File: src/rtl/alu_sequencer_if.sv
// Bundles the command, result and ALU-drive signals of the ALU sequencer.
// The slave modport is the sequencer's view. The master modport is the view of the environment around it.
interface alu_sequencer_if #(
    parameter int BitWidth = 8
);
    logic                cmdValid;
    logic                cmdReady;
    logic [3:0]          cmdOp;
    logic [BitWidth-1:0] cmdA;
    logic [BitWidth-1:0] cmdB;
    logic                cmdUseFlags;
    logic                flagsClr;

    logic                resValid;
    logic                resReady;
    logic [BitWidth-1:0] resY;
    logic [3:0]          flagsReg;
    logic                busy;

    logic [BitWidth-1:0] aluA;
    logic [BitWidth-1:0] aluB;
    logic [3:0]          aluFuncOp;
    logic [3:0]          aluIFlags;
    logic                aluOE;
    logic [BitWidth-1:0] aluY;
    logic [3:0]          aluOFlags;

    modport slave (
        input  cmdValid, cmdOp, cmdA, cmdB, cmdUseFlags, flagsClr,
        input  resReady, aluY, aluOFlags,
        output cmdReady, resValid, resY, flagsReg, busy,
        output aluA, aluB, aluFuncOp, aluIFlags, aluOE
    );

    modport master (
        output cmdValid, cmdOp, cmdA, cmdB, cmdUseFlags, flagsClr,
        output resReady, aluY, aluOFlags,
        input  cmdReady, resValid, resY, flagsReg, busy,
        input  aluA, aluB, aluFuncOp, aluIFlags, aluOE
    );
endinterface

File: src/rtl/alu_sequencer.sv
// Sequences a single command through an external ALU: latch, drive, capture, then hold the result.
// FlagsReg carries N,Z,V,C between commands so that later operations can chain on it.
module alu_sequencer #(
    parameter int BitWidth = 8
) (
    input  logic           clk,
    input  logic           rst_n,
    alu_sequencer_if.slave bus
);

    typedef enum logic [1:0] {
        IDLE    = 2'b00,
        DRIVE   = 2'b01,
        CAPTURE = 2'b10,
        HOLD    = 2'b11
    } state_e;

    state_e              state_q, state_d;
    logic [3:0]          op_q, op_d;
    logic [BitWidth-1:0] a_q, a_d;
    logic [BitWidth-1:0] b_q, b_d;
    logic                useFlags_q, useFlags_d;
    logic [BitWidth-1:0] resY_q, resY_d;
    logic [3:0]          flags_q, flags_d;

    logic                cmdReady;
    logic                resValid;
    logic                busy;
    logic                aluOE;

    always_ff @(posedge clk or negedge rst_n) begin
        if (!rst_n) begin
            state_q <= IDLE;
        end else begin
            state_q <= state_d;
        end
    end

    always_ff @(posedge clk or negedge rst_n) begin
        if (!rst_n) begin
            op_q       <= '0;
            a_q        <= '0;
            b_q        <= '0;
            useFlags_q <= 1'b0;
            resY_q     <= '0;
            flags_q    <= '0;
        end else begin
            op_q       <= op_d;
            a_q        <= a_d;
            b_q        <= b_d;
            useFlags_q <= useFlags_d;
            resY_q     <= resY_d;
            flags_q    <= flags_d;
        end
    end

    // A flags clear in IDLE happens on the same edge as an acceptance.
    // Because of this, the accepted command already sees cleared flags in DRIVE.
    always_comb begin
        state_d    = state_q;
        op_d       = op_q;
        a_d        = a_q;
        b_d        = b_q;
        useFlags_d = useFlags_q;
        resY_d     = resY_q;
        flags_d    = flags_q;
        case (state_q)
            IDLE: begin
                if (bus.flagsClr) begin
                    flags_d = '0;
                end
                if (bus.cmdValid) begin
                    op_d       = bus.cmdOp;
                    a_d        = bus.cmdA;
                    b_d        = bus.cmdB;
                    useFlags_d = bus.cmdUseFlags;
                    state_d    = DRIVE;
                end
            end
            DRIVE: begin
                state_d = CAPTURE;
            end
            CAPTURE: begin
                resY_d  = bus.aluY;
                flags_d = bus.aluOFlags;
                state_d = HOLD;
            end
            HOLD: begin
                if (bus.resReady) begin
                    state_d = IDLE;
                end
            end
            default: begin
                state_d = IDLE;
            end
        endcase
    end

    // cmdReady is held low while reset is asserted, even though the state register already reads IDLE.
    always_comb begin
        cmdReady = 1'b0;
        resValid = 1'b0;
        busy     = 1'b1;
        aluOE    = 1'b0;
        case (state_q)
            IDLE: begin
                cmdReady = rst_n;
                busy     = 1'b0;
            end
            DRIVE,
            CAPTURE: begin
                aluOE = 1'b1;
            end
            HOLD: begin
                resValid = 1'b1;
            end
            default: begin
                busy = 1'b1;
            end
        endcase
    end

    assign bus.cmdReady  = cmdReady;
    assign bus.resValid  = resValid;
    assign bus.busy      = busy;
    assign bus.aluOE     = aluOE;
    assign bus.resY      = resY_q;
    assign bus.flagsReg  = flags_q;
    assign bus.aluA      = a_q;
    assign bus.aluB      = b_q;
    assign bus.aluFuncOp = op_q;
    assign bus.aluIFlags = useFlags_q ? flags_q : 4'b0000;

endmodule

File: src/flat_wrapper.sv
// flat-port wrapper written by rule: the top's interface ports become plain ports
module alu_sequencer_flat 
#(
    parameter int BitWidth = 8
)
  (clk, rst_n, bus_cmdValid, bus_cmdOp, bus_cmdA, bus_cmdB, bus_cmdUseFlags, bus_flagsClr, bus_resReady, bus_aluY, bus_aluOFlags, bus_cmdReady, bus_resValid, bus_resY, bus_flagsReg, bus_busy, bus_aluA, bus_aluB, bus_aluFuncOp, bus_aluIFlags, bus_aluOE);
  alu_sequencer_if #(.BitWidth(BitWidth)) bus_i ();
  input  logic clk;
  input  logic rst_n;
  input wire logic [$bits(bus_i.cmdValid)-1:0] bus_cmdValid;
  input wire logic [$bits(bus_i.cmdOp)-1:0] bus_cmdOp;
  input wire logic [$bits(bus_i.cmdA)-1:0] bus_cmdA;
  input wire logic [$bits(bus_i.cmdB)-1:0] bus_cmdB;
  input wire logic [$bits(bus_i.cmdUseFlags)-1:0] bus_cmdUseFlags;
  input wire logic [$bits(bus_i.flagsClr)-1:0] bus_flagsClr;
  input wire logic [$bits(bus_i.resReady)-1:0] bus_resReady;
  input wire logic [$bits(bus_i.aluY)-1:0] bus_aluY;
  input wire logic [$bits(bus_i.aluOFlags)-1:0] bus_aluOFlags;
  output wire logic [$bits(bus_i.cmdReady)-1:0] bus_cmdReady;
  output wire logic [$bits(bus_i.resValid)-1:0] bus_resValid;
  output wire logic [$bits(bus_i.resY)-1:0] bus_resY;
  output wire logic [$bits(bus_i.flagsReg)-1:0] bus_flagsReg;
  output wire logic [$bits(bus_i.busy)-1:0] bus_busy;
  output wire logic [$bits(bus_i.aluA)-1:0] bus_aluA;
  output wire logic [$bits(bus_i.aluB)-1:0] bus_aluB;
  output wire logic [$bits(bus_i.aluFuncOp)-1:0] bus_aluFuncOp;
  output wire logic [$bits(bus_i.aluIFlags)-1:0] bus_aluIFlags;
  output wire logic [$bits(bus_i.aluOE)-1:0] bus_aluOE;
  assign bus_i.cmdValid = bus_cmdValid;
  assign bus_i.cmdOp = bus_cmdOp;
  assign bus_i.cmdA = bus_cmdA;
  assign bus_i.cmdB = bus_cmdB;
  assign bus_i.cmdUseFlags = bus_cmdUseFlags;
  assign bus_i.flagsClr = bus_flagsClr;
  assign bus_i.resReady = bus_resReady;
  assign bus_i.aluY = bus_aluY;
  assign bus_i.aluOFlags = bus_aluOFlags;
  assign bus_cmdReady = bus_i.cmdReady;
  assign bus_resValid = bus_i.resValid;
  assign bus_resY = bus_i.resY;
  assign bus_flagsReg = bus_i.flagsReg;
  assign bus_busy = bus_i.busy;
  assign bus_aluA = bus_i.aluA;
  assign bus_aluB = bus_i.aluB;
  assign bus_aluFuncOp = bus_i.aluFuncOp;
  assign bus_aluIFlags = bus_i.aluIFlags;
  assign bus_aluOE = bus_i.aluOE;
  alu_sequencer #(.BitWidth(BitWidth)) u_core (.clk(clk), .rst_n(rst_n), .bus(bus_i));
endmodule
File: config.mk
export PLATFORM = asap7
export DESIGN_NAME = alu_sequencer_flat
export DESIGN_NICKNAME = d
export VERILOG_FILES = /design/src/rtl/alu_sequencer_if.sv /design/src/rtl/alu_sequencer.sv /design/src/flat_wrapper.sv
export SDC_FILE = /design/constraint.sdc
export NUM_CORES = 1
export LEC_CHECK = 0
export ABC_AREA = 1
export BUFFER_PORTS_ARGS = -buffer_cell BUFx2_ASAP7_75t_R
export CAP_MARGIN = 20
export CORE_AREA = 3 3 13.3 13.5
export CORNER = WC
export DETAILED_ROUTE_END_ITERATION = 10
export DIE_AREA = 0 0 16.3 16.5
export SLEW_MARGIN = 20
export SYNTH_ARGS = -nofsm -noshare
export SYNTH_HDL_FRONTEND = slang
export SYNTH_SLANG_ARGS = --single-unit
File: constraint.sdc
# times in ps, capacitances in fF
create_clock -name clk -period 320 [get_ports clk]
set_clock_uncertainty 15 [all_clocks]
set_input_delay 16 -clock clk [delete_from_list [all_inputs] [get_ports clk]]
set_output_delay 16 -clock clk [all_outputs]
set_load 1 [all_outputs]
* After elaboration in Yosys (flattened, before gate mapping)
Index checks and enable logic that the tools add are counted.
Operators by class: equal/unequal tests 6, mux-type cells 10, reduce and logical (&&, ||, !) cells 6
Operators by type and width (number):
- 4-bit two-way mux | 2
- 2-bit one-hot mux with 4 select lines | 1
- 4-bit one-hot mux with 2 select lines | 1
- 2-bit inequality test, second input constant | 3
- 2-bit AND reduction | 3
- 2-bit equality test, second input constant | 2
- 1-bit two-way mux | 4
- 2-bit two-way mux | 2
- 2-bit by 1-bit equality test with 1-bit output, second input constant | 1
- 2-bit zero test | 1
- 2-bit nonzero test | 1
- 2-bit OR reduction | 1
Storage, ports and cells: bits in registers 35, output and inout port bits 40

* Depth between registers and ports, before layout
Gate-level depths: netlist of the first run.
depth in word-level cells 3, mapped depth 6, depth with buffers taken out 4

* Worst setup path before layout of the first run
OpenSTA, ideal clock, no wires.
path kind reg-to-reg, start point register u_core.state_q[1], end point register u_core.a_q[2] (netlist: u_core.bus.aluA[2]), arrival time 239.2 ps, stages on the path, launching flop included 6, path slack 29.3 ps, required time 268.5 ps, cell sequence DFFASRHQNx1 > BUFx12f > NAND2x2 > BUFx12f > OAI21x1 > OAI21x1
On the way: word-level cells in the longest chain between the ends 2
Ends and longest elaborated chain:
- start, declared | line alu_sequencer.sv:18 | state_e state_q, state_d;
- start signal, assigned | line alu_sequencer.sv:35 | state_q <= state_d;
- 2-bit zero test | line alu_sequencer.sv:67 | case (state_q)
- 2-bit AND reduction (no line)
- end signal, assigned | line alu_sequencer.sv:42 | a_q <= '0;
- end signal, assigned | line alu_sequencer.sv:49 | a_q <= a_d;
- end, declared | line alu_sequencer.sv:20 | logic [BitWidth-1:0] a_q, a_d;
No other way between the ends. A chain may end at the register's enable or synchronous reset.

* Worst setup path after layout of the first run
start point register u_core.state_q[1], end point output bus_cmdReady
On the way: word-level cells in the longest chain between the ends 2
Ends and longest elaborated chain:
- 2-bit zero test | line alu_sequencer.sv:105 | case (state_q)
- 1-bit two-way mux | line alu_sequencer.sv:105
- end, declared | line flat_wrapper.sv:19 | output wire logic [$bits(bus_i.cmdReady)-1:0] bus_cmdReady;
No other way between the ends.

==> reports/summary.txt, run 1 <==
status: finished, violations left
violations in the final reports: setup timing
maximum vdd ir drop: 3780 uV
Slew HR: 0.635
critical path depth: 4
final WL: 786 um
WS Path Type: reg -> out
hold path startpoint: bus_resReady
sequential element share of the synthesized area: 0.496
# Max-Cap Violations: 0
Fmax achieved: 2910 MHz
core region area: 105 sq um
placed cells: 373
number of DRC markers in iteration 0: 16
post-layout worst setup margin: -24.1 ps
via count of the first global-routing pass: 2431
relative area change from synthesis to final layout: 72.6%
number of max-slew violations in the final report: 0
ranking of synthesized cells by area: DFFASRHQNx1_ASAP7_75t_R (50%), OAI21x1_ASAP7_75t_R (24%), INVx1_ASAP7_75t_R (9.3%)
routed wl M3: 350 um
routability congestion estimate from global placement: 0.510
final-report hold violation count: 0
cell-by-cell trace of the critical path: BUFx6f > BUFx6f > AND3x1 > BUFx3
H-tree levels: 2
DR WL M4: 120 um
count of boundary I/O pins: 78
dominant combinational cell family by area after synthesis: compound AO/OA/AOI/OAI gates
TritonCTS clock tree: built
xor-xnor portion of the synthesized cell area: 0.00600
RSZ-0062 raised after global routing: yes
Final Util: 0.438
slowest stage cell, crit path: DFFASRHQNx1_ASAP7_75t_R
Tot GR Track Use: 0.0355
r2r setup slk: -11 ps
post-synthesis compound-gate area fraction: 0.252
final number of setup-violating endpoints: 36
post-synthesis simple-gate area fraction: 0.0780
transition time at the pin with the least slew margin: 117 ps
synthesized-area fraction occupied by adder cells: 0
largest stage delay on the critical path: 117 ps
cell count of the worst reg-to-reg path: 6
wire length on M2: 250 um
Setup crit end: bus_cmdReady
final design area excluding fillers: 46.1 sq um
Avg WL per Cell: 1.58 um
P per Cell Area: 13100 nW/um^2
Worst Hold Class: in -> reg
post-layout power: 0.000605 W
Worst Setup SP: u_core.state_q[1]
routed via count divided by cell count: 4.76
required time of the critical path: 289 ps
Antenna diodes: 0
chip height: 16.5 um
die width: 16.3 um
worst reg2reg endpoint: u_core.bus.aluB[4]
worst endpoint data arrival time: 313 ps
pin count of the biggest net entering global routing: 36
number of sinks on the clock net: 35
Gate Count Post-Synth: 184
Yosys warning total: 1
CP delay by family, top: flip-flops
element type at the critical path end: primary output
clock edge transition at the registers on the reported setup and hold paths: 52 ps
CP Buf/Inv Count: 3
share of final-layout standard cells stronger than drive strength 1: 0.524
cell row count: 38
Total Die Area: 269 sq um
summed instance area of the synthesized netlist: 26.7 sq um
wire length of the first global-routing pass: 1220 um
Yosys cell types: 17
Vias: 2370
proportion of netlist area held by the largest area contributor: 0.496
fill cell total of the finished layout: 548
input/output buffers: 77
final cell count without fillers: 498
average instance area after synthesis: 0.145 sq um
HPWL after detailed placement: 595 um
leakage power summed over all cells: 472 nW
FF+latch count, synth: 35
Yosys top cell by area: DFFASRHQNx1_ASAP7_75t_R
Final #Nets: 460
Initial Util: 0.254
maximum fanout along the worst path: 4
reg-to-reg critical path startpoint: u_core.state_q[1]
most common cell type on the critical path: BUFx6f_ASAP7_75t_R
Max clock buf depth: 2
DRT Pass-1 Iters: 3
CP startpoint kind: flop
Antenna Violating Nets Remaining: 0
clock latency reported for the late side of the worst-skew pair: 77 ps
minimum clock period after layout: 344 ps
post-detailed-route DRC marker count: 0
period utilization: 1.08
CTS buffer count: 5
clock tree root driver cell: BUFx2_ASAP7_75t_R
total gr overflow: 0
Post-DP Area: 35.7 sq um
==> timing repair <==
action | CTS | global route
setup buffers | 6 | 1
hold endpoints to repair | 63 | 10
gates resized for setup | 10 | 16
setup endpoints to repair | 4 | 40
hold buffers | 101 | 6
pin swaps | 2 | 0
gates cloned | 0 | 2
==> report_power, final <==
part           internal (W)  switching (W)   total, W
clock network     0.0000309      0.0000323  0.0000632
logic              0.000174       0.000174   0.000348
registers          0.000167      0.0000268   0.000194
total              0.000372       0.000233   0.000605
==> cell usage in the layout, fill, tap and decap left out, drive strengths merged, types with 6 or more instances in the layout <==
| master | netlist | final |
|---|---|---|
| INV | 58 | 58 |
| TIEHI | 1 | 35 |
| NAND2 | 13 | 13 |
| OAI21 | 56 | 56 |
| NOR2 | 6 | 6 |
| DFFASRHQN | 35 | 35 |
| BUF | 10 | 214 |
==> worst min path at each step <==
stage               cells after the start  slack, ps                      to
finish                                  5          5       u_core.state_q[1]
global route                            5          1       u_core.state_q[1]
CTS                                     5         -5  u_core.bus.flagsReg[1]
detailed placement                      3         33      u_core.bus.aluB[2]
global placement                        3         32      u_core.bus.aluB[2]
floorplan                               0        -27      u_core.bus.aluA[0]
==> layout make-up <==
cell class	instances	area, sq um	area share
inverter	58	2.65	0.0575
tie	35	1.53	0.0332
tap	76	2.22	0.0480
timing repair buffer	207	16.7	0.362
clock buffer	7	0.744	0.0161
sequential	35	13.3	0.288
multi-input combinational	80	9.04	0.196
==> flip-flops by register name, indices dropped and copies added, names as in the netlist <==
signal	count
u_core.state_q	2
u_core.bus.aluA	8
u_core.bus.flagsReg	4
u_core.bus.aluFuncOp	4
u_core.bus.aluB	8
u_core.useFlags_q	1
u_core.bus.resY	8
==> metal layers <==
layer	up-vias	share of wire	track usage
M4	47	0.15	0.0292
M7	-	0	0
M3	123	0.45	0.0660
M1	982	-	-
M6	0	0	0
M2	1218	0.32	0.0633
M5	0	0.083	0.0170
==> per-stage QoR <==
stage          setup WS, ps  TNS, ps  hold slack, ps
4_1_cts               -29.6     -288           -4.51
6_report              -24.1     -246            5.28
2_1_floorplan          29.3        0           -27.2
3_3_place_gp           16.4        0            32.1
3_5_place_dp           6.62        0            32.7
5_1_grt               -37.8     -609           0.987
==> Yosys cell counts (all sizes together) <==
cell type,number
NAND3,1
AOI21,1
BUF,10
NAND2,13
DFFASRHQN,35
AND3,1
OAI21,56
XOR2,1
INV,58
NOR2,6
AO21,1
TIEHI,1
==> worst reg2reg max path: stages, from the launching register on <==
cell and delay (ps):
DFFASRHQNx1_ASAP7_75t_R 117, BUFx6f_ASAP7_75t_R 41, BUFx6f_ASAP7_75t_R 27, BUFx2_ASAP7_75t_R 30, NAND3x1_ASAP7_75t_R 29, BUFx6f_ASAP7_75t_R 45
OAI21x1_ASAP7_75t_R 20
==> cell families after synthesis <==
| family | Yosys count |
|---|---|
| and+or+nand+nor | 21 |
| DFF | 35 |
| buffers and inverters | 68 |
| xor gates and xnor gates | 1 |
| other | 1 |
| AOI/OAI and AO/OA | 58 |
(Power assumes the default switching activity.)
==> inputs of run 2 (changes only) <==
- CORE_AREA: 3 3 13.3 13.5 -> 3 3 10.5 10.7
- DIE_AREA: 0 0 16.3 16.5 -> 0 0 13.5 13.7
- PLACE_DENSITY: unset -> 0.78
==> reports/summary.txt, run 2 (same netlist as run 1, synthesis figures left out) <==
status: finished, violations left
violations in the final reports: setup timing
via count of the first global-routing pass: 2507 (+3.1%)
total gr overflow: 0 (unchanged)
Antenna Violating Nets Remaining: 0 (unchanged)
routed via count divided by cell count: 5.33 (+12%)
period utilization: 1.04 (-0.0306)
Worst Hold Class: in -> reg
DRT Pass-1 Iters: 4 (+1)
share of final-layout standard cells stronger than drive strength 1: 0.533 (+0.00932)
most common library cell in the layout ignoring fill and taps: BUFx2_ASAP7_75t_R
worst endpoint data arrival time: 303 ps (-10 ps)
fraction of power spent switching nets: 0.393 (+0.00819)
HPWL after detailed placement: 542 um (-9.0%)
Avg WL per Cell: 1.82 um (+15%)
Max clock buf depth: 2 (unchanged)
required time of the critical path: 289 ps (about the same)
count of boundary I/O pins: 78 (unchanged)
part of the total power dissipated in sequential elements: 0.315 (-0.006)
element type at the critical path end: primary output
final-report hold violation count: 0 (unchanged)
final WL: 869 um (+11%)
Total Die Area: 185 sq um (-31%)
wire length of the first global-routing pass: 1280 um (+5.3%)
core region area: 54.3 sq um (-48%)
largest stage delay on the critical path: 108 ps (-9 ps)
Vias: 2550 (+7.6%)
CTS buffer count: 5 (unchanged)
routed wl M3: 418 um (+19%)
H-tree levels: 2 (unchanged)
most common cell type on the critical path: BUFx3_ASAP7_75t_R
slowest stage cell, crit path: DFFASRHQNx1_ASAP7_75t_R
clock tree root driver cell: BUFx2_ASAP7_75t_R
input/output buffers: 77 (unchanged)
P per Cell Area: 13600 nW/um^2 (+3.3%)
Final #Nets: 461 (+0.22%)
transition time at the pin with the least slew margin: 106 ps (-10.6 ps)
DR WL M4: 122 um (+1.7%)
minimum clock period after layout: 334 ps (-9.79 ps)
relative area change from synthesis to final layout: 71.0%
CP startpoint kind: flop
WS Path Type: reg -> out
cell-by-cell trace of the critical path: BUFx3 > XOR2x2 > BUFx3
Fmax achieved: 2990 MHz (+2.9%)
fill cell total of the finished layout: 221 (-60%)
setup TNS after final layout: -30.4 ps (+215 ps)
final number of setup-violating endpoints: 7 (-81%)
pin count of the biggest net entering global routing: 36 (unchanged)
cell row count: 27 (-29%)
Tot GR Track Use: 0.0548 (+0.0193)
commonest cells after routing, fill and taps aside: BUFx2_ASAP7_75t_R (193), INVx1_ASAP7_75t_R (56), OAI21x1_ASAP7_75t_R (56)
Initial Util: 0.492 (+0.238)
die width: 13.5 um (-17%)
Slew HR: 0.668 (+0.0333)
TritonCTS clock tree: built
post-detailed-route DRC marker count: 0 (unchanged)
Int Power: 0.000376 W (+1.0%)
post-layout worst setup margin: -14.3 ps (+9.79 ps)
wire length on M2: 267 um (+6.8%)
routability congestion estimate from global placement: 0.514 (+0.75%)
clock network fraction of total power: 0.101 (-0.003)
number of max-slew violations in the final report: 0 (unchanged)
Antenna diodes: 0 (unchanged)
clock edge transition at the registers on the reported setup and hold paths: 50 ps (-2 ps)
maximum fanout along the worst path: 4 (unchanged)
maximum vdd ir drop: 4570 uV (+21%)
leakage power summed over all cells: 473 nW (+0.18%)
RSZ-0062 raised after global routing: yes
# Max-Cap Violations: 0 (unchanged)
number of DRC markers in iteration 0: 65 (+49)
number of sinks on the clock net: 35 (unchanged)
Switching Power: 0.000243 W (+4.5%)
Post-Route Hold Slack: 10.3 ps (+5.00 ps)
clock latency reported for the late side of the worst-skew pair: 76 ps (about the same)
part of the total power dissipated in combinational logic: 0.584 (+0.009)
chip height: 13.7 um (-17%)
[run 2: changes by cell type in the layout (fill, tap and decap cells not counted)]
cell | before | now
BUFx10_ASAP7_75t_R | 3 | 0
BUFx12f_ASAP7_75t_R | 1 | 3
BUFx2_ASAP7_75t_R | 190 | 193
BUFx3_ASAP7_75t_R | 4 | 6
BUFx6f_ASAP7_75t_R | 15 | 12
BUFx8_ASAP7_75t_R | 1 | 2
NAND2x1_ASAP7_75t_R | 10 | 7
NAND2x2_ASAP7_75t_R | 3 | 6
[run 2: through the flow]
| step | instances | util | instance area (sq um) | worst slack (ps) | power [W] |
|---|---|---|---|---|---|
| 2_1_floorplan | 218 | - | 28.2 | 29.3 | 0.000409 |
| 3_5_place_dp | 347 | 0.636 | 34.6 | 1.30 | 0.000477 |
| 3_3_place_gp | 347 | 0.636 | 34.6 | 8.05 | 0.000472 |
| 5_1_grt | 478 | 0.842 | 45.7 | -26.2 | 0.000649 |
| 6_report | 478 | 0.842 | 45.7 | -14.3 | 0.000620 |
| 4_1_cts | 461 | 0.800 | 43.4 | -30.9 | 0.000577 |
[run 2: final timing paths]
path	from	end	slack [ps]	cells after the start
worst max register to register	u_core.state_q[0]	u_core.bus.resY[5]	-3	7
worst min-delay path	bus_cmdValid	u_core.useFlags_q	10	5
worst min register to register	u_core.bus.resY[2]	u_core.bus.resY[2]	66	1
worst max-delay path	u_core.state_q[1]	bus_aluOE	-14	3
min in group asynchronous	rst_n	u_core.useFlags_q	26	5
max in group asynchronous	rst_n	u_core.bus.aluA[5]	128	7
[run 2: area by class of cell]
type / count / area [sq um] / area share
Clock buffer: 8 / 0.787 / 0.0172
Inverter: 58 / 2.65 / 0.0580
Tap cell: 54 / 1.57 / 0.0344
Timing Repair Buffer: 208 / 16.7 / 0.365
Tie cell: 35 / 1.53 / 0.0335
Multi-Input combinational cell: 80 / 9.21 / 0.202
Sequential cell: 35 / 13.3 / 0.290
[run 2: critical path, delay by kind of cell, from the launching register on]
| kind | cells | cell delay, ps |
|---|---|---|
| flops | 1 | 108 |
| xor+xnor | 1 | 50 |
| buf+inv | 2 | 70 |
[run 2: timing repair]
| item | in CTS | in global routing |
|---|---|---|
| pin swaps | 0 | 7 |
| setup buffers | 5 | 5 |
| cloned | 1 | 3 |
| setup endpoints to repair | 18 | 35 |
| hold buffers | 100 | 7 |
| endpoints found under the hold margin | 70 | 19 |
| resized for setup | 10 | 21 |
[run 2: power groups by stage]
stage | clock [W] | sequential [W] | combinational, W
after floorplan | 0 | 0.000195 | 0.000214
after global placement | 0 | 0.000199 | 0.000274
after detailed placement | 0 | 0.000200 | 0.000277
after CTS | 0.0000638 | 0.000195 | 0.000319
after global routing | 0.0000671 | 0.000198 | 0.000384
final | 0.0000626 | 0.000195 | 0.000362
[run 2: per-layer routing]
metal / vias up / global-route usage / share of wire
M6: 0 / 0 / 0
M4: 40 / 0.0345 / 0.14
M7: - / 0 / 0
M5: 0 / 0.0297 / 0.069
M2: 1350 / 0.103 / 0.31
M3: 175 / 0.102 / 0.48
M1: 985 / - / -
==> inputs of run 3 (changes only) <==
- CORE_AREA: 3 3 10.5 10.7 -> 3 3 10.3 10.5
- CTS_BUF_LIST: unset -> BUFx8_ASAP7_75t_R
- CTS_CLUSTER_SIZE: unset -> 12
- DIE_AREA: 0 0 13.5 13.7 -> 0 0 13.3 13.5
- PLACE_DENSITY: 0.78 -> 0.82
==> reports/summary.txt, run 3 (same netlist as run 1, synthesis figures left out) <==
core region area: 50.8 sq um (-6.5%)
final-report hold violation count: 0 (unchanged)
share of final-layout standard cells stronger than drive strength 1: 0.467 (-0.0658)
Fmax achieved: 3160 MHz (+5.6%)
maximum vdd ir drop: 4450 uV (-2.6%)
Tot GR Track Use: 0.0525 (-0.00230)
post-layout power: 0.000598 W (-3.4%)
wire length of the first global-routing pass: 1190 um (-7.3%)
final WL: 798 um (-8.2%)
fraction of power spent switching nets: 0.389 (-0.00422)
final number of setup-violating endpoints: 0 (-7)
commonest cells after routing, fill and taps aside: BUFx2_ASAP7_75t_R (149), INVx1_ASAP7_75t_R (58), OAI21x1_ASAP7_75t_R (56)
part of the total power dissipated in combinational logic: 0.544 (-0.040)
Antenna Violating Nets Remaining: 0 (unchanged)
largest stage delay on the critical path: 100 ps (-8 ps)
via count of the first global-routing pass: 2301 (-8.2%)
clock network fraction of total power: 0.128 (+0.027)
Worst Hold Class: in -> async
worst-case setup slack after placement: 13.1 ps (+11.8 ps)
post-detailed-route DRC marker count: 0 (unchanged)
Initial Util: 0.526 (+0.0342)
clock latency reported for the late side of the worst-skew pair: 66 ps (-11 ps)
most common cell type on the critical path: BUFx3_ASAP7_75t_R
WS Path Type: reg -> out
CP delay by family, top: flip-flops
die width: 13.3 um (-1.5%)
area of the multi-input gates: 9.04 sq um (-1.9%)
routability congestion estimate from global placement: 0.531 (+3.3%)
number of max-slew violations in the final report: 0 (unchanged)
Int Power: 0.000365 W (-2.7%)
required time of the critical path: 289 ps (about the same)
Switching Power: 0.000233 W (-4.5%)
most common library cell in the layout ignoring fill and taps: BUFx2_ASAP7_75t_R
maximum fanout along the worst path: 3 (-1)
TritonCTS clock tree: built
r2r setup slk: 8 ps (+11 ps)
H-tree levels: 2 (unchanged)
post-layout worst setup margin: 3.54 ps (+17.8 ps)
final cell count without fillers: 433 (-9.4%)
status: complete, no violations
RSZ-0062 raised after global routing: yes
Avg WL per Cell: 1.84 um (+1.4%)
placed cells: 345 (-0.58%)
Max clock buf depth: 2 (unchanged)
CP Buf/Inv Count: 2 (unchanged)
pin count of the biggest net entering global routing: 36 (unchanged)
input/output buffers: 77 (unchanged)
# Max-Cap Violations: 0 (unchanged)
clock edge transition at the registers on the reported setup and hold paths: 21 ps (-29 ps)
FF/Latch Area: 13.3 sq um (unchanged)
CTS buffer count: 5 (unchanged)
worst endpoint data arrival time: 285 ps (-18 ps)
relative area change from synthesis to final layout: 58.1%
period utilization: 0.989 (-0.0557)
routed via count divided by cell count: 5.36 (+0.39%)
Vias: 2319 (-9.1%)
setup TNS after final layout: 0 ps (+30.4 ps)
cell-by-cell trace of the critical path: BUFx3 > XOR2x2 > BUFx3
P per Cell Area: 14200 nW/um^2 (+4.5%)
HPWL after detailed placement: 546 um (+0.81%)
part of the total power dissipated in sequential elements: 0.328 (+0.013)
chip height: 13.5 um (-1.5%)
Slew HR: 0.377 (-0.291)
CP startpoint kind: flop
clock tree root driver cell: BUFx8_ASAP7_75t_R
number of sinks on the clock net: 35 (unchanged)
fill cell total of the finished layout: 205 (-7.2%)
count of boundary I/O pins: 78 (unchanged)
Total Die Area: 180 sq um (-2.9%)
leakage power summed over all cells: 423 nW (-10%)
element type at the critical path end: primary output
Antenna diodes: 0 (unchanged)
Final #Nets: 418 (-9.3%)
cell row count: 26 (-3.7%)
transition time at the pin with the least slew margin: 199 ps (+93.1 ps)
number of DRC markers in iteration 0: 37 (-43%)
DRT Pass-1 Iters: 4 (unchanged)
minimum clock period after layout: 316 ps (-17.8 ps)
total gr overflow: 0 (unchanged)
slowest stage cell, crit path: DFFASRHQNx1_ASAP7_75t_R
## run 3: changes by cell type in the layout (fill, tap and decap cells not counted), sizes merged
| cell | before | now |
|---|---|---|
| INV | 58 | 61 |
| BUF | 216 | 170 |
## run 3: tightest hold or removal path, cell delays in order
cell               delay, ps
BUFx2_ASAP7_75t_R         19
BUFx2_ASAP7_75t_R         26
BUFx2_ASAP7_75t_R         25
BUFx2_ASAP7_75t_R         36
## run 3: repair_timing
action | in CTS | in global routing
hold buffers | 68 | 2
endpoints found under the setup margin | 4 | 34
setup buffers | 5 | 2
hold endpoints to repair | 35 | 4
gates resized for setup | 4 | 5
pin swaps | 0 | 1
gates cloned | 1 | 0
## run 3: area by class of cell
type / count / share of cell area
Multi-Input combinational cell: 80 / 0.214
Timing Repair Buffer: 165 / 0.313
Sequential cell: 35 / 0.314
Clock buffer: 5 / 0.0207
Inverter: 58 / 0.0628
Tap cell: 52 / 0.0359
Tie cell: 35 / 0.0362
Clock inverter: 3 / 0.00345
## run 3: worst paths after layout
kind / endpoint / depth (start not counted) / start
max: bus_aluOE / 3 / u_core.state_q[1]
max reg2reg: u_core.bus.aluA[5] / 5 / u_core.state_q[1]
min in group clk: u_core.state_q[0] / 4 / bus_resReady
min: u_core.bus.resY[5] / 4 / rst_n
min reg2reg: u_core.bus.resY[2] / 1 / u_core.bus.resY[2]
max in group asynchronous: u_core.bus.aluA[1] / 6 / rst_n
## run 3: power by group through the flow
stage	combinational, W	sequential, W	clock (W)
after CTS	0.000314	0.000196	0.0000778
final	0.000325	0.000196	0.0000766
after global placement	0.000277	0.000198	0
after floorplan	0.000214	0.000195	0
after global routing	0.000347	0.000199	0.0000807
after detailed placement	0.000280	0.000199	0
## run 3: metal layers
| layer | global-route usage | vias to the layer above | part of all wire | wire length (um) |
|---|---|---|---|---|
| M1 | - | 899 | - | - |
| M2 | 0.0928 | 1218 | 0.31 | 249 |
| M3 | 0.100 | 163 | 0.45 | 360 |
| M4 | 0.0413 | 39 | 0.16 | 130 |
| M5 | 0.0243 | 0 | 0.073 | 58 |
| M6 | 0 | 0 | 0 | 0 |
| M7 | 0 | - | 0 | 0 |
## run 3: metrics by stage
step | util | hold WS, ps | area (sq um)
3_3_place_gp | 0.679 | 32.1 | 34.5
4_1_cts | 0.812 | 2.09 | 41.3
6_report | 0.832 | 2.45 | 42.3
3_5_place_dp | 0.679 | 32.9 | 34.5
5_1_grt | 0.832 | 3.67 | 42.3
2_1_floorplan | - | -27.2 | 28.2
